## src/rtl/reg_file_wb_pkg.sv

```systemverilog
// Shared widths and dump FSM state encoding for the register-file write-back slice.
package reg_file_wb_pkg;
  localparam int unsigned DEF_DATA_WIDTH = 8;
  localparam int unsigned DEF_ADDR_WIDTH = 3;

  typedef enum logic {
    DUMP_IDLE = 1'b0,
    DUMP_SEND = 1'b1
  } dump_state_e;
endpackage

```

## src/rtl/reg_dump_ctrl.sv

```systemverilog
// Streams every register out over a valid/ready port, one beat per index, in order.
module reg_dump_ctrl
  import reg_file_wb_pkg::*;
#(
  parameter int unsigned DATA_WIDTH = DEF_DATA_WIDTH,
  parameter int unsigned ADDR_WIDTH = DEF_ADDR_WIDTH
) (
  input  logic                  clk,
  input  logic                  rst_n,
  input  logic                  i_start,
  input  logic                  i_ready,
  output logic [ADDR_WIDTH-1:0] o_rd_idx,
  input  logic [DATA_WIDTH-1:0] i_rd_data,
  output logic                  o_valid,
  output logic                  o_busy,
  output logic [ADDR_WIDTH-1:0] o_addr,
  output logic [DATA_WIDTH-1:0] o_data
);
  localparam logic [ADDR_WIDTH-1:0] ONE      = ADDR_WIDTH'(1);
  localparam logic [ADDR_WIDTH-1:0] LAST_IDX = '1;

  dump_state_e           r_state;
  logic                  r_valid;
  logic                  r_busy;
  logic [ADDR_WIDTH-1:0] r_addr;
  logic [DATA_WIDTH-1:0] r_data;
  logic [ADDR_WIDTH-1:0] w_next_addr;

  assign w_next_addr = r_addr + ONE;
  // Look ahead to the index the next load edge will capture, so the beat holds pre-edge data.
  assign o_rd_idx    = (r_state == DUMP_SEND) ? w_next_addr : '0;

  always_ff @(posedge clk or negedge rst_n) begin
    if (!rst_n) begin
      r_state <= DUMP_IDLE;
      r_valid <= 1'b0;
      r_busy  <= 1'b0;
      r_addr  <= '0;
      r_data  <= '0;
    end else begin
      case (r_state)
        DUMP_IDLE: begin
          if (i_start) begin
            r_state <= DUMP_SEND;
            r_addr  <= '0;
            r_data  <= i_rd_data;
            r_valid <= 1'b1;
            r_busy  <= 1'b1;
          end
        end
        DUMP_SEND: begin
          if (r_valid && i_ready) begin
            if (r_addr == LAST_IDX) begin
              r_state <= DUMP_IDLE;
              r_valid <= 1'b0;
              r_busy  <= 1'b0;
              r_addr  <= '0;
            end else begin
              r_addr <= w_next_addr;
              r_data <= i_rd_data;
            end
          end
        end
        default: r_state <= DUMP_IDLE;
      endcase
    end
  end

  assign o_valid = r_valid;
  assign o_busy  = r_busy;
  assign o_addr  = r_addr;
  assign o_data  = r_data;
endmodule

```

## src/rtl/reg_file_wb.sv

```systemverilog
// ALU operand register file: two combinational read ports, write-back with ZERO flag,
// and a non-blocking register dump port.
module reg_file_wb
  import reg_file_wb_pkg::*;
#(
  parameter int unsigned DATA_WIDTH = DEF_DATA_WIDTH,
  parameter int unsigned ADDR_WIDTH = DEF_ADDR_WIDTH
) (
  input  logic                  CLK,
  input  logic                  RESET,
  input  logic [DATA_WIDTH-1:0] IN,
  input  logic [ADDR_WIDTH-1:0] INADDRESS,
  input  logic                  WRITE,
  input  logic                  ZERO_IN,
  input  logic [ADDR_WIDTH-1:0] OUT1ADDRESS,
  input  logic [ADDR_WIDTH-1:0] OUT2ADDRESS,
  output logic [DATA_WIDTH-1:0] OUT1,
  output logic [DATA_WIDTH-1:0] OUT2,
  output logic                  ZFLAG,
  input  logic                  DUMP_START,
  output logic                  DUMP_VALID,
  input  logic                  DUMP_READY,
  output logic [ADDR_WIDTH-1:0] DUMP_ADDR,
  output logic [DATA_WIDTH-1:0] DUMP_DATA,
  output logic                  DUMP_BUSY
);
  localparam int unsigned NREGS = 2 ** ADDR_WIDTH;

  logic [DATA_WIDTH-1:0] r_regs [NREGS];
  logic                  r_zflag;
  logic [ADDR_WIDTH-1:0] w_dump_rd_idx;
  logic [DATA_WIDTH-1:0] w_dump_rd_data;

  always_ff @(posedge CLK or negedge RESET) begin
    if (!RESET) begin
      for (int unsigned i = 0; i < NREGS; i++) r_regs[i] <= '0;
      r_zflag <= 1'b0;
    end else if (WRITE) begin
      r_regs[INADDRESS] <= IN;
      r_zflag           <= ZERO_IN;
    end
  end

  assign OUT1           = r_regs[OUT1ADDRESS];
  assign OUT2           = r_regs[OUT2ADDRESS];
  assign ZFLAG          = r_zflag;
  assign w_dump_rd_data = r_regs[w_dump_rd_idx];

  reg_dump_ctrl #(
    .DATA_WIDTH(DATA_WIDTH),
    .ADDR_WIDTH(ADDR_WIDTH)
  ) u_dump (
    .clk      (CLK),
    .rst_n    (RESET),
    .i_start  (DUMP_START),
    .i_ready  (DUMP_READY),
    .o_rd_idx (w_dump_rd_idx),
    .i_rd_data(w_dump_rd_data),
    .o_valid  (DUMP_VALID),
    .o_busy   (DUMP_BUSY),
    .o_addr   (DUMP_ADDR),
    .o_data   (DUMP_DATA)
  );
endmodule

```

## config.mk

```make
export PLATFORM = asap7
export DESIGN_NAME = reg_file_wb
export DESIGN_NICKNAME = d
export VERILOG_FILES = /design/src/rtl/reg_file_wb_pkg.sv /design/src/rtl/reg_dump_ctrl.sv /design/src/rtl/reg_file_wb.sv
export SDC_FILE = /design/constraint.sdc
export NUM_CORES = 1
export LEC_CHECK = 0
export BUFFER_PORTS_ARGS = -buffer_cell BUFx2_ASAP7_75t_R
export CORE_UTILIZATION = 61
export CORNER = TC
export CTS_BUF_LIST = BUFx8_ASAP7_75t_R
export DETAILED_ROUTE_END_ITERATION = 8
export PLACE_DENSITY_LB_ADDON = 0.3
export SLEW_MARGIN = 30
export SYNTH_ARGS = -nofsm -noshare
export SYNTH_HDL_FRONTEND = slang
export SYNTH_SLANG_ARGS = --single-unit
```

## constraint.sdc

```tcl
# times in ps, capacitances in fF
create_clock -name CLK -period 320 [get_ports CLK]
set_input_delay 16 -clock CLK [delete_from_list [all_inputs] [get_ports CLK]]
set_output_delay 16 -clock CLK [all_outputs]
set_load 2 [all_outputs]
```

==> summary.txt <==
Worst hold path
  – HP Class: in -> reg
  – Worst hold stages: 3
  – Hold path start: DUMP_START
  – Hold Crit Endpoint: u_dump.r_state

Cells and area
  – Final instance area: 89.19 µm²
  – Syn-to-layout area delta: 13.03%
  – Final non-filler cell total: approximately 830
  – Multi-input gate area: roughly 43 µm²
  – Filler cells: 662
  – Final #Nets: ~770
  – Antenna Cells: 0
  – Share of post-route cells with drive strength above 1: 28.78%
  – Sequential cell area: around 30 µm²

Synth
  – Yosys reg bits: 78
  – Ys async rst share: 100.0%
  – Largest area contributor in the netlist: DFFASRHQNx1
  – Yosys cell types: 30
  – Yosys Warn Count: 1
  – Synth Flop Type: DFFASRHQNx1
  – Most instantiated cells after synthesis: AO21x1 (109), DFFASRHQNx1 (78), NAND2x1 (66)
  – Synth top area share: a little under two fifths
  – Most frequent cell after synthesis: AO21x1
  – Synth top area cells: DFFASRHQNx1 (37%), AO21x1 (12%), NAND2x1 (7.3%)
  – Mean post-synth cell area: roughly 0.13 µm²
  – Post-Synthesis Cells: just over 600
  – Mapped cell area: 78.91 µm²
  – Register area share after synthesis: a little under two fifths

Critical path
  – Slowest cell on crit path: DFFASRHQNx1
  – Startpoint Class: register
  – CP Buf/Inv Count: 0
  – Terminus of the critical flop-to-flop path: u_dump.o_data[2]
  – R2R cell count: 5
  – FF-to-FF Start: u_dump.o_addr[1]
  – FF-to-FF setup slack: roughly 23 ps
  – Critical path fanouts, max: 27
  – Largest stage delay on the critical path: between 60 and 70 ps
  – CP cell instances: XOR2x1, NAND2x2, AO22x1, OAI21x1, OA222x2
  – Worst Setup Path Type: reg -> reg
  – Critical Path Sink Type: register
  – Crit path max-delay family: compound AO/OA/AOI/OAI gates
  – CP required: 356 ps
  – Worst path arrival time: 333 ps

Clock network
  – Clock buffer depth: 2
  – TritonCTS clock tree: done
  – CTS root buf: BUFx8
  – CTS Buf Count: 9
  – Post-cts resize count: 0
  – Clk Latency, worst-skew pair: approximately 55 ps
  – # Post-CTS Setup Buffers: 0
  – Clk pin slew, worst setup/hold paths: approximately 17 ps
  – Hold_buf cts: 14
  – Clock sinks: 78
  – Max H-tree Level: 3

Floorplan
  – Starting density of the core: a little over three fifths
  – Chip width: 13.37 µm
  – # IOs: 53
  – Core area: approximately 130 µm²
  – Area of the die: between 150 and 200 µm²
  – Die Y-Extent: 13.37 µm
  – Row count: just over 40

Timing
  – # setup viols final: 0
  – Final worst-path cycle share: roughly 93%
  – Unrepaired setup endpoints after global routing: false
  – Least-Margin Pin Slew: between 150 and 200 ps
  – Final WS setup: 23.06 ps
  – Pins Over Slew Limit: 0
  – Final hold vios: 0
  – Setup Skew: around 3.3 ps
  – Tmin final: around 300 ps
  – Maximum clock rate: 3368 MHz
  – Slew HR: between 40% and 50%
  – Setup_tns: 0 ps

Pwr
  – Clock share of power: between 10% and 20%
  – Cell-internal power: just over 0.8 mW
  – P per Cell Area: between 15000 and 20000 nW/µm²
  – VDD IR-drop max: about 6.5 mV
  – Sw Share: between 30% and 40%
  – Net Sw Power: roughly 0.53 mW
  – LEAKAGE: about 58 nW
  – Final Power: approximately 1.3 mW
  – Sequential share of power: around a third
  – Logic pwr share: between 50% and 60%

Place
  – Placed insts: approximately 800
  – IO buf count: 52
  – DP Wirelength: between 1 and 1.5 mm
  – RD Place Congestion: 0.5993
  – Dpl cell area: 85.85 µm²
  – Place WS: a little over 30 ps

Drt
  – Via count: between 6000 and 7000
  – 1st-iter DRT viols: between 200 and 250
  – Drt drc: 0
  – Final wirelength: 1.930 mm
  – Initial DRT Pass Iterations: 5
  – Antenna Violating Nets Remaining: 0
  – DR WL/cell: ~2.3 µm
  – Vias per std cell: between 7 and 8

GRT
  – Number of global-route vias before repair: ~5700
  – Largest net degree at the start of global routing: 49
  – Total track usage: 13.33%
  – First-pass GRT wire length: between 2 and 3 mm
  – Grt total ovfl: 0

Status
  – Status: complete, no violations

Flow run
  – Max-cap violation count: 0
sequential cells by signal, summed over array words and instances (netlist names):
signal          cells
u_dump.o_addr       3
ZFLAG               1
u_dump.o_valid      1
u_dump.o_data       8
u_dump.r_state      1
r_regs             64
worst max path at each step:
stage / start / end / cells past startpoint
final: u_dump.o_addr[1] / u_dump.o_data[2] / 5
after global routing: u_dump.o_addr[1] / u_dump.o_data[2] / 5
after CTS: u_dump.o_addr[1] / u_dump.o_data[2] / 5
after detailed placement: u_dump.o_addr[0] / u_dump.o_data[6] / 6
after global placement: u_dump.o_addr[0] / u_dump.o_data[6] / 6
after floorplan: u_dump.o_addr[0] / u_dump.o_data[5] / 6
per-layer routing:
metal / global-route usage, % / vias to the layer above / routed length [µm]
M7: 0 / - / 0
M6: 0 / 2 / 0
M5: 3.190 / 3 / 42
M4: 2.407 / 50 / 263
M3: 28.76 / 535 / 1023
M2: 30.61 / 3460 / 600
M1: - / 2305 / -
metrics by stage:
stage / hold slack (ps) / util (%)
after floorplan: -5.163 / -
after global placement: 43.29 / 68.39
after detailed placement: 43.17 / 68.39
after CTS: 4.124 / 71.05
after global routing: 2.860 / 71.05
final: 4.938 / 71.05
cells by family after synthesis:
| group | count (synthesis) | synth area share [%] |
|---|---|---|
| and+or+nand+nor | 189 | 21.45 |
| other | 1 | 0.05543 |
| xor gates and xnor gates | 1 | 0.2217 |
| AOI/OAI and AO/OA | 245 | 32.21 |
| DFF | 78 | 37.47 |
| buffers and inverters | 109 | 8.592 |
tightest hold or removal path: stages:
cell and delay [ps]:
BUFx2 15, BUFx2 19, OA21x2 23
power groups by stage:
stage / Clock [mW] / Combinational [mW] / Sequential (mW)
4_1_cts: 0.231 / 0.672 / 0.437
2_1_floorplan: 0 / 0.593 / 0.425
5_1_grt: 0.240 / 0.705 / 0.443
3_3_place_gp: 0 / 0.654 / 0.441
6_report: 0.232 / 0.678 / 0.438
3_5_place_dp: 0 / 0.668 / 0.442
layout make-up:
| class | instances | area share [%] |
|---|---|---|
| flip-flops and latches | 78 | 33.15 |
| repair buffers | 80 | 7.095 |
| inverters | 60 | 2.975 |
| multi-input cells | 435 | 47.67 |
| clock inverters | 5 | 0.4414 |
| clock buffers | 11 | 2.158 |
| tie cells | 78 | 3.825 |
| well taps | 82 | 2.681 |
cell usage in the layout (no fill, tap or decap), types with 3 or more instances in the layout:
master | synthesis | final
OAI21x1 | 12 | 12
OA211x2 | 48 | 48
AOI22x1 | 4 | 4
AO21x1 | 109 | 109
AND3x1 | 15 | 15
BUFx6f | 6 | 3
DFFASRHQNx1 | 78 | 78
AO22x1 | 15 | 15
OR2x2 | 6 | 6
INVx1 | 58 | 58
BUFx2 | 37 | 66
AND2x2 | 5 | 5
OA222x2 | 5 | 5
OR4x1 | 3 | 3
NAND2x1 | 66 | 66
BUFx8 | 0 | 11
TIEHIx1 | 1 | 78
AND4x1 | 4 | 4
OA21x2 | 48 | 48
BUFx3 | 5 | 10
INVx2 | 2 | 3
OR3x1 | 20 | 20
NOR2x1 | 65 | 65
No activity file was read; power rests on OpenSTA's default activity.
